==> config.mk <==
export PLATFORM = asap7
export DESIGN_NAME = deserializer
export DESIGN_NICKNAME = d
export VERILOG_FILES = /design/src/rtl/deserializer_pkg.sv /design/src/rtl/deserializer_gap_timer.sv /design/src/rtl/deserializer.sv
export SDC_FILE = /design/constraint.sdc
export NUM_CORES = 1
export LEC_CHECK = 0
export ABC_AREA = 1
export BUFFER_PORTS_ARGS = -buffer_cell BUFx2_ASAP7_75t_R
export CAP_MARGIN = 20
export CORE_MARGIN = 1
export CORE_UTILIZATION = 52
export CORNER = BC
export CTS_CLUSTER_DIAMETER = 8
export DETAILED_ROUTE_END_ITERATION = 6
export PLACE_DENSITY = 0.84
export SKIP_CTS_REPAIR_TIMING = 1
export SLEW_MARGIN = 20
export SYNTH_ARGS = -nofsm -noshare
export SYNTH_HDL_FRONTEND = slang
export SYNTH_SLANG_ARGS = --single-unit
==> constraint.sdc <==
# times in ps, capacitances in fF
create_clock -name clk_i -period 180 [get_ports clk_i]
set_input_delay 36 -clock clk_i [delete_from_list [all_inputs] [get_ports clk_i]]
set_output_delay 36 -clock clk_i [all_outputs]
set_load 0.5 [all_outputs]
==> src/rtl/deserializer_pkg.sv <==
// Shared constants and types for the serial-to-parallel receiver.
// Build macro DESERIALIZER_LAST_EN (see deserializer.sv) enables short-word support.
package deserializer_pkg;

   localparam int DEF_DATA_W  = 16;
   localparam int DEF_MOD_W   = $clog2(DEF_DATA_W);
   localparam int DEF_TIMEOUT = 8;

   typedef enum logic {
      IDLE = 1'b0,
      RECV = 1'b1
   } deser_state_t;

endpackage

==> src/rtl/deserializer_gap_timer.sv <==
// Counts consecutive idle cycles inside a partial word and strobes when the gap limit is hit.
// TIMEOUT of 0 removes the timer entirely.
module deserializer_gap_timer #(
   parameter int TIMEOUT = 8
) (
   input  logic clk_i,
   input  logic srst_i,
   input  logic active_i,
   input  logic bit_val_i,
   output logic timeout_o
);

   generate
      if (TIMEOUT > 0) begin : g_timer
         localparam int GAP_W = $clog2(TIMEOUT + 1);

         logic [GAP_W-1:0] gap_q;
         logic [GAP_W-1:0] gap_d;
         logic             limit_s;

         assign limit_s = (gap_q == GAP_W'(TIMEOUT - 1));

         // next gap count: any valid bit or leaving the word restarts the count
         always_comb begin
            gap_d = gap_q;
            if (!active_i || bit_val_i) begin
               gap_d = '0;
            end else if (limit_s) begin
               gap_d = '0;
            end else begin
               gap_d = gap_q + GAP_W'(1);
            end
         end

         // gap counter register
         always_ff @(posedge clk_i) begin
            if (srst_i) begin
               gap_q <= '0;
            end else begin
               gap_q <= gap_d;
            end
         end

         // the strobe marks the final idle cycle; a valid bit in that cycle cancels it
         assign timeout_o = active_i && !bit_val_i && limit_s;
      end else begin : g_no_timer
         logic unused_s;
         assign unused_s  = ^{clk_i, srst_i, active_i, bit_val_i};
         assign timeout_o = 1'b0;
      end
   endgenerate

endmodule

==> src/rtl/deserializer.sv <==
// Serial-to-parallel receiver: rebuilds MSB-first words, pulses valid, drops stalled partial words.
// Optional build macro DESERIALIZER_LAST_EN adds ser_last_i / deser_data_mod_o for short words.
module deserializer
   import deserializer_pkg::*;
#(
   parameter int  DATA_W  = DEF_DATA_W,
   parameter int  TIMEOUT = DEF_TIMEOUT,
   localparam int MOD_W   = $clog2(DATA_W)
) (
   input  logic              clk_i,
   input  logic              srst_i,
   input  logic              ser_data_i,
   input  logic              ser_data_val_i,
   output logic [DATA_W-1:0] deser_data_o,
   output logic              deser_data_val_o,
   output logic              busy_o,
   output logic              drop_o
`ifdef DESERIALIZER_LAST_EN
   ,
   input  logic              ser_last_i,
   output logic [MOD_W-1:0]  deser_data_mod_o
`endif
);

   localparam int CNT_W = $clog2(DATA_W + 1);

   deser_state_t      state_q, state_d;
   logic [CNT_W-1:0]  cnt_q, cnt_d;
   logic [DATA_W-2:0] shift_q, shift_d;
   logic [DATA_W-1:0] data_q, data_d;
   logic              val_q, val_d;
   logic              busy_q, busy_d;
   logic              drop_q, drop_d;

   logic [DATA_W-1:0] word_s;
   logic [DATA_W-1:0] aligned_s;
   logic [CNT_W-1:0]  cnt_inc_s;
   logic              last_s;
   logic              complete_s;
   logic              timeout_s;

`ifdef DESERIALIZER_LAST_EN
   logic [MOD_W-1:0]  mod_q, mod_d;
`endif

   deserializer_gap_timer #(
      .TIMEOUT (TIMEOUT)
   ) u_gap_timer (
      .clk_i     (clk_i),
      .srst_i    (srst_i),
      .active_i  (state_q == RECV),
      .bit_val_i (ser_data_val_i),
      .timeout_o (timeout_s)
   );

   // the stored bits plus the incoming one form the candidate word; the final bit never needs a flop
   always_comb begin
      word_s    = {shift_q, ser_data_i};
      cnt_inc_s = cnt_q + CNT_W'(1);
`ifdef DESERIALIZER_LAST_EN
      last_s    = ser_last_i;
      aligned_s = word_s << (CNT_W'(DATA_W) - cnt_inc_s);
`else
      last_s    = 1'b0;
      aligned_s = word_s;
`endif
      complete_s = (cnt_inc_s == CNT_W'(DATA_W)) || last_s;
   end

   // word assembly FSM; a valid bit always takes priority over the gap timeout
   always_comb begin
      state_d = state_q;
      cnt_d   = cnt_q;
      shift_d = shift_q;
      data_d  = data_q;
      val_d   = 1'b0;
      drop_d  = 1'b0;
`ifdef DESERIALIZER_LAST_EN
      mod_d   = mod_q;
`endif
      case (state_q)
         IDLE, RECV: begin
            if (ser_data_val_i) begin
               if (complete_s) begin
                  state_d = IDLE;
                  cnt_d   = '0;
                  shift_d = '0;
                  data_d  = aligned_s;
                  val_d   = 1'b1;
`ifdef DESERIALIZER_LAST_EN
                  mod_d   = (cnt_inc_s == CNT_W'(DATA_W)) ? '0 : cnt_inc_s[MOD_W-1:0];
`endif
               end else begin
                  state_d = RECV;
                  cnt_d   = cnt_inc_s;
                  shift_d = word_s[DATA_W-2:0];
               end
            end else if ((state_q == RECV) && timeout_s) begin
               state_d = IDLE;
               cnt_d   = '0;
               shift_d = '0;
               drop_d  = 1'b1;
            end else begin
               state_d = state_q;
            end
         end
         default: begin
            state_d = IDLE;
            cnt_d   = '0;
            shift_d = '0;
         end
      endcase
      busy_d = (cnt_d != '0);
   end

   // state and output registers
   always_ff @(posedge clk_i) begin
      if (srst_i) begin
         state_q <= IDLE;
         cnt_q   <= '0;
         shift_q <= '0;
         data_q  <= '0;
         val_q   <= 1'b0;
         busy_q  <= 1'b0;
         drop_q  <= 1'b0;
`ifdef DESERIALIZER_LAST_EN
         mod_q   <= '0;
`endif
      end else begin
         state_q <= state_d;
         cnt_q   <= cnt_d;
         shift_q <= shift_d;
         data_q  <= data_d;
         val_q   <= val_d;
         busy_q  <= busy_d;
         drop_q  <= drop_d;
`ifdef DESERIALIZER_LAST_EN
         mod_q   <= mod_d;
`endif
      end
   end

   assign deser_data_o     = data_q;
   assign deser_data_val_o = val_q;
   assign busy_o           = busy_q;
   assign drop_o           = drop_q;
`ifdef DESERIALIZER_LAST_EN
   assign deser_data_mod_o = mod_q;
`endif

endmodule

* After elaboration in Yosys (flattened, before gate mapping) *
Cells that the tools add are included.

storage, ports and cells
  output and inout bits = 19
  input port bits = 4
  bits in latches = 0
  register bits = 44
  bits in writable memories = 0
  memories kept = 0
  logic and storage cells = 36
  memory bits (read-only) = 0

cells by class
  divide/modulo/power cells = 0
  $mul = 0
  bitwise logic cells = 1
  reduce and logical (&&, ||, !) cells = 12
  shift-type cells = 0
  equal/unequal tests = 2
  $add $sub $neg = 2
  order comparisons = 0
  muxes and demuxes = 11

operator list
  operator               count
  $mux W15               3
  $mux W5                3
  $add A5 B1 Y5 const B  1
  $eq A5 B5 Y1 const B   1
  $mux W1                5
  $reduce_bool A5 Y1     1
  $add A4 B1 Y4 const B  1
  $eq A4 B3 Y1 const B   1
  $reduce_or A2 Y1       2
  $logic_and A1 B1 Y1    3
  $reduce_or A3 Y1       1
  $logic_not A1 Y1       2
  $reduce_and A2 Y1      1
  $reduce_bool A2 Y1     1
  $logic_or A1 B1 Y1     1
  $not A1 Y1             1

* Longest topological paths before layout *
Gate-level depths: netlist (run 1).

  depth after elaboration = 7
  gate-level depth with buffers = 8
  depth with buffers taken out = 7

* Modules after synthesis *
Synthesis (run 1) repeated with hierarchy kept, for this count alone.

unflattened totals
  cells, all modules = 244
  area total of the unflattened synthesis = 33.811 um2

by module, submodules not included
  module                  cells an instance  area each (um2)  instances  seq. area each (um2)
  deserializer            222                30.341           1          11.664
  deserializer_gap_timer  22                 3.470            1          1.166

* Worst setup path after synthesis (run 1) *
No wires, ideal clock.

  path kind = register to register
  start = register cnt_q[1]
  end = register data_q[14] (netlist: deser_data_o[14])
  clock period less this slack = 171.6 ps
  buffers on the path = 1
  arrival time = 156.6 ps
  stages on the path, launching flop included = 9
  library setup time = 15.0 ps
  data required time = 165.0 ps
  slack = 8.4 ps
  cells stage by stage = DFFHQNx1 -> NOR2x2 -> AND2x4 -> NAND2x2 -> NOR2x2 -> NAND2x2 -> BUFx6f -> AOI21x1 -> OA21x2

on the way
  cells in the longest elaborated chain, start to end = 3

ends and longest elaborated chain
  what                         RTL line             source
  start: declaration           deserializer.sv:28   logic [CNT_W-1:0] cnt_q, cnt_d;
  start signal: assignment     deserializer.sv:131  cnt_q <= cnt_d;
  $add A5 B1 Y5                deserializer.sv:59   cnt_inc_s = cnt_q + CNT_W'(1);
  $eq A5 B5 Y1                 deserializer.sv:67   complete_s = (cnt_inc_s == CNT_W'(DATA_W)) || last_s;
  $reduce_and A2 Y1 (no line)  -
  end signal: assignment       deserializer.sv:133  data_q <= data_d;
  end: declaration             deserializer.sv:30   logic [DATA_W-1:0] data_q, data_d;

Every way passes these cells.
A chain may end at the register's enable or synchronous reset.

* Worst setup path after layout (run 1) *
  start = register u_gap_timer.g_timer.gap_q[0]
  end = register busy_q (netlist: busy_o)

on the way
  cells in the longest elaborated chain, start to end = 6

ends and longest elaborated chain
  what                      RTL line                      source
  start: declaration        deserializer_gap_timer.sv:17  logic [GAP_W-1:0] gap_q;
  start signal: assignment  deserializer_gap_timer.sv:40  gap_q <= gap_d;
  $eq A4 B3 Y1              deserializer_gap_timer.sv:21  assign limit_s = (gap_q == GAP_W'(TIMEOUT - 1));
  $logic_and A1 B1 Y1       deserializer_gap_timer.sv:45  assign timeout_o = active_i && !bit_val_i && limit_s;
  $logic_and A1 B1 Y1       deserializer.sv:98            end else if ((state_q == RECV) && timeout_s) begin
  $mux W5                   deserializer.sv:98
  $mux W5                   deserializer.sv:83            if (ser_data_val_i) begin
  $reduce_bool A5 Y1        deserializer.sv:113           busy_d = (cnt_d != '0);
  end signal: assignment    deserializer.sv:135           busy_q <= busy_d;
  end: declaration          deserializer.sv:32            logic busy_q, busy_d;

Every way passes these cells.

==> results of run 1 <==
## per-layer routing
| metal | wire [µm] | GRT usage | vias to the layer above | share of wire |
|---|---|---|---|---|
| M1 | - | - | 698 | - |
| M2 | 159 | 0.130 | 801 | 0.44 |
| M3 | 167 | 0.109 | 60 | 0.46 |
| M4 | 23 | 0.0211 | 16 | 0.064 |
| M5 | 11 | 0.0186 | 0 | 0.030 |
| M6 | 0 | 0 | 0 | 0 |
| M7 | 0 | 0 | - | 0 |
## power by group through the flow
stage | sequential (µW) | combinational, µW | clock [µW]
floorplan | 390 | 37.8 | 0
global placement | 389 | 44.3 | 0
detailed placement | 389 | 44.6 | 0
CTS | 374 | 44.7 | 197
global route | 375 | 46.7 | 208
finish | 374 | 44.4 | 194
## kinds of logic (layout without fill, tap and decap cells)
| logic type | count (synthesis) | in the layout |
|---|---|---|
| compound gates | 59 | 59 |
| buf+inv | 58 | 86 |
| simple gates | 45 | 45 |
| flops | 44 | 44 |
## cell usage in the layout, fill, tap and decap left out
| master | Yosys | layout |
|---|---|---|
| NOR2x2 | 3 | 3 |
| BUFx6f | 3 | 3 |
| BUFx3 | 0 | 5 |
| AO22x1 | 2 | 2 |
| AOI21x1 | 18 | 18 |
| NOR2x1 | 6 | 6 |
| OA21x2 | 17 | 17 |
| INVx6 | 1 | 1 |
| INVx1 | 43 | 43 |
| AO21x1 | 4 | 4 |
| AND3x1 | 9 | 9 |
| NAND2x1 | 17 | 17 |
| INVx2 | 4 | 4 |
| OAI21x1 | 5 | 5 |
| BUFx12 | 0 | 1 |
| NAND2x2 | 3 | 3 |
| BUFx2 | 2 | 28 |
| NOR3x1 | 1 | 1 |
| OAI22x1 | 13 | 13 |
| DFFHQNx1 | 44 | 44 |
| INVx5 | 1 | 1 |
| AND2x4 | 1 | 1 |
| AND2x2 | 5 | 5 |
## final timing paths
check,to,cells past startpoint
max reg2reg,busy_o,7
min reg2reg,shift_q[6],1
min,shift_q[0],3
max,busy_o,7
## state kept, by name (all words and copies together) (netlist names)
signal                     cells
busy_o                         1
cnt_q                          5
deser_data_o                  16
deser_data_val_o               1
drop_o                         1
shift_q                       15
state_q                        1
u_gap_timer.g_timer.gap_q      4
## synthesized netlist by cell type, drive strengths merged
cell type / instances
BUF: 9
NOR2: 9
NAND2: 20
AO21: 4
AO22: 2
OAI21: 5
INV: 49
OA21: 17
AOI21: 18
DFFHQN: 44
OAI22: 13
NOR3: 1
AND2: 6
AND3: 9
## area by class of cell
class / count / area [µm²]
flip-flops and latches: 44 / 12.8
repair buffers: 30 / 2.48
fillers: 258 / 19.6
multi-input cells: 104 / 11.3
well taps: 52 / 1.52
inverters: 49 / 2.33
clock buffers: 7 / 0.671
## worst register-to-register path, stage delays in order, from the launching register on
cell	delay, ps
DFFHQNx1	48
NOR2x1	17
NAND2x1	18
OAI21x1	13
BUFx6f	20
AOI21x1	18
NOR3x1	15
AOI21x1	10
## stage by stage
step                setup WS [ps]  total power, µW  hold slack, ps
global route                 1.09              629            3.06
detailed placement           14.2              434            34.5
floorplan                    8.36              427            33.4
CTS                          10.0              616            5.00
global placement             15.7              433            33.8
finish                       8.48              613            6.07
==> flow_metrics.py, run 1 <==
metrics = {
    "status": {
        "status": "completed",
    },
    "logic_synthesis": {
        "yosysTopAreaCell": "DFFHQNx1",
        "avgSynthCellArea_um2": 0.135,
        "synth_compound_area_frac": 0.249,
        "ys_top_cells_by_area": "DFFHQNx1 46%, AOI21x1 7.6%, OAI22x1 6.8%",
        "synth_seq_cells": 44,
        "synth_xor_area_frac": 0,
        "synth-adder-area-share": 0,
        "syn_area_um2": 27.8,
        "synth_warnings": 1,
        "synth-simple-area-share": 0.159,
        "synthCells": 206,
        "seq_area_frac_synth": 0.462,
        "yosysUniqueCellTypes": 25,
        "netlist.area_leader.share": 0.462,
        "synthesis.nets": 210,
        "synth_comb_area_leader": "compound AO/OA/AOI/OAI gates",
    },
    "critical_path": {
        "arrival_ps": 199,
        "endpoint_kind": "flop",
        "critPathRequiredTime_ps": 207,
        "worstReg2RegStart": "u_gap_timer.g_timer.gap_q[0]",
        "cpMostUsedCell": "AOI21x1",
        "cp-startpoint": "u_gap_timer.g_timer.gap_q[0]",
        "critPathBufInv": 1,
        "crit_chain": "NOR2x1 -> NAND2x1 -> OAI21x1 -> BUFx6f -> AOI21x1 -> NOR3x1 -> AOI21x1",
        "cp_slowest_cell": "DFFHQNx1",
        "max_stage_delay_ps": 48,
        "cp_max_fo": 12,
        "r2r_slack_ps": 8,
        "critPathKind": "reg2reg",
        "path_delay_family": "simple AND/OR/NAND/NOR gates",
        "critPathLaunchType": "flop",
    },
    "clock_tree": {
        "tritoncts": "done",
        "cts_buffers": 5,
        "cts_htree_levels": 2,
        "cts_buffer_depth": 2,
        "cts_root_buf": "BUFx2",
        "clk_latency_ps": 39,
        "cts.sinks": 44,
        "cts.clk_slew.worst_paths_ps": 27,
    },
    "layout": {
        "final_nets": 238,
        "diodes": 0,
        "stdcell_count": 286,
        "utilization": 0.614,
        "area_growth_pct": 12.2,
        "drive_gt1_frac": 0.308,
        "stdcell_area_um2": 31.2,
    },
    "power": {
        "power.density_mw_per_mm2": 19700,
        "p_leak_uw": 0.0192,
        "power_frac_seq": 0.611,
        "switching_share": 0.236,
        "combPwrFrac": 0.072,
        "clkPwrFrac": 0.317,
        "p_switching_uw": 144,
        "p_int_uw": 468,
        "irDropWorstVdd_v": 0.00716,
    },
    "drt": {
        "first_pass_iters": 3,
        "drc": 0,
        "via_per_inst": 5.51,
        "via_count": 1575,
        "avgRoutedWirePerCell_um": 1.26,
        "ant_nets": 0,
        "first_iter_violations": 16,
        "drt-total-wl_um": 361,
    },
    "timing": {
        "period_share": 0.953,
        "setup_tns_ps": 0,
        "setup_viol": 0,
        "tightest_slew_ps": 49.0,
        "max_slew_margin": 0.847,
        "clock.fmax_mhz": 5830,
        "hold_viol_final": 0,
        "clock_skew_ps": 3.51,
        "maxSlewViolCount": 0,
        "fin_crit_ps": 172,
        "rsz0062_at_grt": "no",
    },
    "global_routing": {
        "overflow": 0,
        "grt_pass1_vias": 1517,
        "grt_max_degree": 24,
        "grt_pass1_wl_um": 653,
        "gr-usage-all-layers": 0.0571,
    },
    "die": {
        "dieArea_um2": 86.7,
        "die_x_um": 9.31,
        "io_pins": 23,
        "coreArea_um2": 50.8,
        "rows": 26,
        "die-height_um": 9.31,
        "start_util": 0.547,
    },
    "hold_path": {
        "hp-class": "in2reg",
        "hp-start": "ser_data_i",
    },
    "placed_design": {
        "dpl_cell_area_um2": 30.5,
        "portBuffers": 22,
        "hpwl_um": 278,
        "routabilityCongestion": 0.494,
        "dp_cells": 279,
    },
    "job": {
        "maxCapViolCount": 0,
    },
}
Note: power is estimated with default switching activity, not from simulation.
==> run 2: changes to the inputs <==
Settings changed: CELL_PAD_IN_SITES_DETAIL_PLACEMENT set to 1, CELL_PAD_IN_SITES_GLOBAL_PLACEMENT set to 1, CORE_UTILIZATION 52 to 42, PLACE_DENSITY 0.84 to 0.85.
==> run 2 against run 1 <==
Clock power is 6% higher; sequential power hardly changed; setup slack better by 1.9 ps; register-to-register slack better by 2 ps; core utilization is 12 points lower; final cell count is 2.4% higher; wire length is 12% higher; design area is 0.84% higher; via count is 2.7% higher; clock-buffer cell count stayed put; largest power group unchanged; highest routed layer unchanged.
==> flow_metrics.py, run 2 (synthesis results as in run 1) <==
metrics = {
    "timing": {
        "fin_crit_ps": 170,
        "setup_viol": 0,
        "clock.fmax_mhz": 5900,
        "rsz0062_at_grt": "no",
        "max_slew_margin": 0.858,
        "period_share": 0.942,
        "clock_skew_ps": 4.70,
        "setup_tns_ps": 0,
        "hold_viol_final": 0,
        "maxSlewViolCount": 0,
        "tightest_slew_ps": 45.4,
    },
    "placed_design": {
        "dp_cells": 285,
        "hpwl_um": 321,
        "routabilityCongestion": 0.492,
        "dpl_cell_area_um2": 30.7,
        "portBuffers": 22,
    },
    "layout": {
        "diodes": 0,
        "stdcell_area_um2": 31.4,
        "area_growth_pct": 13.1,
        "fillers": 441,
        "drive_gt1_frac": 0.311,
        "largest_register_ffs": 16,
        "layout.area.seq_um2": 12.8,
        "multi_input_area_um2": 11.3,
        "stdcell_count": 293,
        "final_nets": 238,
        "final_cell_mix": "44 x DFFHQNx1, 43 x INVx1, 28 x BUFx2, 18 x AOI21x1",
        "layout_commonest_cell": "DFFHQNx1",
    },
    "critical_path": {
        "path_delay_family": "simple AND/OR/NAND/NOR gates",
        "max_stage_delay_ps": 50,
        "endpoint_kind": "flop",
        "r2r-end": "shift_q[5]",
        "cp-startpoint": "u_gap_timer.g_timer.gap_q[0]",
        "critPathLaunchType": "flop",
        "reg2regPathDepth": 6,
        "cp_max_fo": 8,
        "critPathBufInv": 1,
        "arrival_ps": 201,
        "crit_chain": "NOR2x1 -> NAND2x1 -> OAI21x1 -> INVx3 -> AND3x1 -> AO21x1",
        "critPathRequiredTime_ps": 212,
        "r2r_slack_ps": 10,
        "worstReg2RegStart": "u_gap_timer.g_timer.gap_q[0]",
        "cp_slowest_cell": "DFFHQNx1",
        "critPathKind": "reg2reg",
    },
    "drt": {
        "ant_nets": 0,
        "via_count": 1617,
        "via_per_inst": 5.52,
        "drc": 0,
        "drt-total-wl_um": 405,
        "first_pass_iters": 2,
        "first_iter_violations": 36,
        "avgRoutedWirePerCell_um": 1.38,
    },
    "clock_tree": {
        "cts.sinks": 44,
        "cts_buffers": 5,
        "cts.clk_slew.worst_paths_ps": 30,
        "cts_root_buf": "BUFx2",
        "clk_latency_ps": 41,
        "cts_buffer_depth": 2,
        "cts_htree_levels": 2,
        "tritoncts": "done",
    },
    "hold_path": {
        "whs_path_depth": 3,
        "hp-start": "ser_data_i",
        "hp-class": "in2reg",
        "hold_end": "shift_q[0]",
    },
    "status": {
        "status": "completed",
    },
    "die": {
        "start_util": 0.438,
        "coreArea_um2": 63.4,
        "die-height_um": 10.1,
        "die_x_um": 10.1,
        "dieArea_um2": 103,
        "rows": 29,
        "io_pins": 23,
    },
    "global_routing": {
        "grt_max_degree": 24,
        "overflow": 0,
        "grt_pass1_wl_um": 719,
        "gr-usage-all-layers": 0.0554,
        "grt_pass1_vias": 1713,
    },
    "job": {
        "maxCapViolCount": 0,
    },
    "power": {
        "p_leak_uw": 0.0194,
        "irDropWorstVdd_v": 0.00415,
        "power.density_mw_per_mm2": 19900,
    },
}
[run 2: cell count changes in the layout (fill, tap and decap cells not counted)]
cell and change:
INVx3 +2, INVx2 -1
[run 2: tightest hold or removal path, cell delays in order]
cell     delay, ps
BUFx2           11
INVx1            6
OAI22x1          6
[run 2: worst max path at each step]
stage / end / slack, ps / depth (start not counted)
3_5_place_dp: cnt_q[4] / 4 / 6
2_1_floorplan: deser_data_o[14] / 8 / 8
4_1_cts: shift_q[5] / 7 / 6
3_3_place_gp: cnt_q[4] / 13 / 6
6_report: shift_q[5] / 10 / 6
5_1_grt: shift_q[5] / 3 / 6
[run 2: cell type report]
| class | instances | share of cell area |
|---|---|---|
| flip-flops and latches | 44 | 0.408 |
| multi-input cells | 104 | 0.361 |
| repair buffers | 30 | 0.0788 |
| inverters | 49 | 0.0747 |
| well taps | 58 | 0.0538 |
| clock buffers | 7 | 0.0213 |
| clock inverters | 1 | 0.00232 |
[run 2: through the flow]
| stage | util | power [µW] | hold slack [ps] | setup WS, ps |
|---|---|---|---|---|
| after floorplan | - | 427 | 33.4 | 8.36 |
| after global placement | 0.484 | 433 | 33.8 | 12.8 |
| final | 0.496 | 624 | 4.67 | 10.4 |
| after detailed placement | 0.484 | 434 | 34.3 | 4.50 |
| after CTS | 0.495 | 628 | 4.23 | 6.81 |
| after global routing | 0.496 | 639 | 4.37 | 2.87 |
[run 2: power by group]
group          switching (µW)  leakage (µW)  internal [µW]
sequential               3.42       0.00723            371
combinational            29.4        0.0116           14.7
clock                     120      0.000538           85.6
[run 2: routing by layer]
layer	GRT usage	wire length, µm	up-vias
M1	-	-	699
M2	0.107	147	854
M3	0.121	219	48
M4	0.0203	26	16
M5	0.0190	12	0
M6	0	0	0
M7	0	0	-
==> run 3: changes to the inputs <==
Settings changed: CORE_ASPECT_RATIO set to 0.5.
==> run 3 against run 2 <==
Non-clock buffer count increased by 1; sequential share of layout area grew 0.63 points; worst hold slack improved by 1.4 ps; setup slack improved by 3.9 ps; die area increased by 1.9%; core utilization shrank 1.9 points; wire length shrank 0.49%; sequential power hardly changed; critical path type unchanged; largest cell class unchanged.
==> flow_metrics.py, run 3 (synthesis results as in run 1) <==
metrics = {
    "layout": {
        "utilization": 0.477,
        "drive_gt1_frac": 0.314,
        "area_growth_pct": 11.4,
        "fillers": 433,
        "stdcell_count": 278,
        "layout_commonest_cell": "DFFHQNx1",
        "final_cell_mix": "44 x DFFHQNx1, 43 x INVx1, 24 x BUFx2, 18 x AOI21x1",
        "largest_register_ffs": 16,
        "diodes": 0,
        "final_nets": 239,
        "stdcell_area_um2": 31.0,
    },
    "clock_tree": {
        "cts_buffer_depth": 2,
        "clk_latency_ps": 42,
        "cts_htree_levels": 2,
        "cts.clk_slew.worst_paths_ps": 18,
        "cts_buffers": 5,
        "cts.sinks": 44,
        "tritoncts": "done",
        "cts_root_buf": "BUFx4",
    },
    "power": {
        "switching_share": 0.236,
        "power_frac_seq": 0.597,
        "irDropWorstVdd_v": 0.00587,
        "p_leak_uw": 0.0193,
        "clkPwrFrac": 0.334,
        "power.density_mw_per_mm2": 20300,
        "p_int_uw": 480,
        "total_power_uw": 628,
        "p_switching_uw": 148,
        "combPwrFrac": 0.070,
    },
    "critical_path": {
        "critPathRequiredTime_ps": 215,
        "r2r-end": "deser_data_o[2]",
        "critPathKind": "reg2reg",
        "cp_slowest_cell": "DFFHQNx1",
        "reg2regPathDepth": 8,
        "worstReg2RegStart": "cnt_q[0]",
        "r2r_slack_ps": 14,
        "arrival_ps": 200,
        "cp_max_fo": 10,
        "endpoint_kind": "flop",
        "max_stage_delay_ps": 46,
        "crit_chain": "NOR2x2 -> AND2x4 -> NAND2x2 -> NOR2x2 -> NAND2x2 -> BUFx3 -> AOI21x1 -> OA21x2",
        "critPathLaunchType": "flop",
    },
    "timing": {
        "maxSlewViolCount": 0,
        "tightest_slew_ps": 71.7,
        "period_share": 0.921,
        "fin_crit_ps": 166,
        "rsz0062_at_grt": "no",
        "max_slew_margin": 0.776,
        "clock_skew_ps": 2.28,
        "setup_tns_ps": 0,
        "hold_viol_final": 0,
        "setup_viol": 0,
        "clock.fmax_mhz": 6030,
    },
    "die": {
        "die_x_um": 13.5,
        "coreArea_um2": 64.9,
        "dieArea_um2": 105,
        "start_util": 0.428,
        "rows": 21,
        "io_pins": 23,
        "die-height_um": 7.75,
    },
    "drt": {
        "first_iter_violations": 44,
        "drt-total-wl_um": 403,
        "first_pass_iters": 3,
        "via_count": 1632,
        "avgRoutedWirePerCell_um": 1.45,
        "drc": 0,
        "via_per_inst": 5.87,
        "ant_nets": 0,
    },
    "placed_design": {
        "dp_cells": 270,
        "routabilityCongestion": 0.492,
        "hpwl_um": 318,
        "portBuffers": 22,
        "dpl_cell_area_um2": 30.2,
    },
    "hold_path": {
        "hp-start": "ser_data_i",
        "whs_path_depth": 3,
        "hold_end": "shift_q[0]",
        "hp-class": "in2reg",
    },
    "global_routing": {
        "overflow": 0,
        "grt.m4_usage": 0.0195,
        "grt-busiest-layer": "M2",
        "grt_max_degree": 24,
        "grt_pass1_wl_um": 705,
        "gr-usage-all-layers": 0.0523,
        "use_m2": 0.115,
        "use_m3": 0.103,
        "grt_pass1_vias": 1638,
    },
    "status": {
        "status": "completed",
    },
    "job": {
        "maxCapViolCount": 0,
    },
}
run 3: metal layers:
metal  routed length [µm]  part of all wire  up-vias
M1                      -                 -      701
M2                    180              0.45      876
M3                    189              0.47       39
M4                     21             0.052       16
M5                     12             0.030        0
M6                      0                 0        0
M7                      0                 0        -
run 3: worst max-delay path by stage:
| stage | depth (start not counted) | from | slack, ps | endpoint |
|---|---|---|---|---|
| 2_1_floorplan | 8 | cnt_q[1] | 8 | deser_data_o[14] |
| 3_3_place_gp | 8 | cnt_q[2] | 15 | deser_data_o[1] |
| 3_5_place_dp | 8 | cnt_q[0] | 12 | deser_data_o[1] |
| 4_1_cts | 7 | u_gap_timer.g_timer.gap_q[0] | 14 | busy_o |
| 5_1_grt | 7 | u_gap_timer.g_timer.gap_q[0] | 6 | busy_o |
| 6_report | 8 | cnt_q[0] | 14 | deser_data_o[2] |
run 3: layout make-up:
cell class / count / area [µm²] / share of cell area
clock buffers: 8 / 0.773 / 0.0250
inverters: 49 / 2.33 / 0.0754
multi-input cells: 104 / 11.3 / 0.366
flip-flops and latches: 44 / 12.8 / 0.415
well taps: 42 / 1.22 / 0.0396
repair buffers: 31 / 2.45 / 0.0791
run 3: per-stage QoR:
stage / setup slack, ps / hold slack (ps)
final: 14.3 / 6.04
after global routing: 6.41 / 4.48
after CTS: 14.3 / 5.28
after detailed placement: 12.2 / 34.7
after global placement: 15.1 / 34.3
after floorplan: 8.36 / 33.4
run 3: power by group through the flow:
stage | clock network, µW | registers (µW) | logic [µW]
after floorplan | 0 | 390 | 37.8
after global placement | 0 | 389 | 43.3
after detailed placement | 0 | 389 | 43.9
after CTS | 214 | 375 | 44.1
after global routing | 224 | 375 | 45.6
final | 210 | 375 | 43.7
run 3: worst max-delay path: cells and delay by family, from the launching register on:
family          cells  cell delay (ps)
compound gates      2               28
buf+inv             1               22
flops               1               46
simple gates        5               59
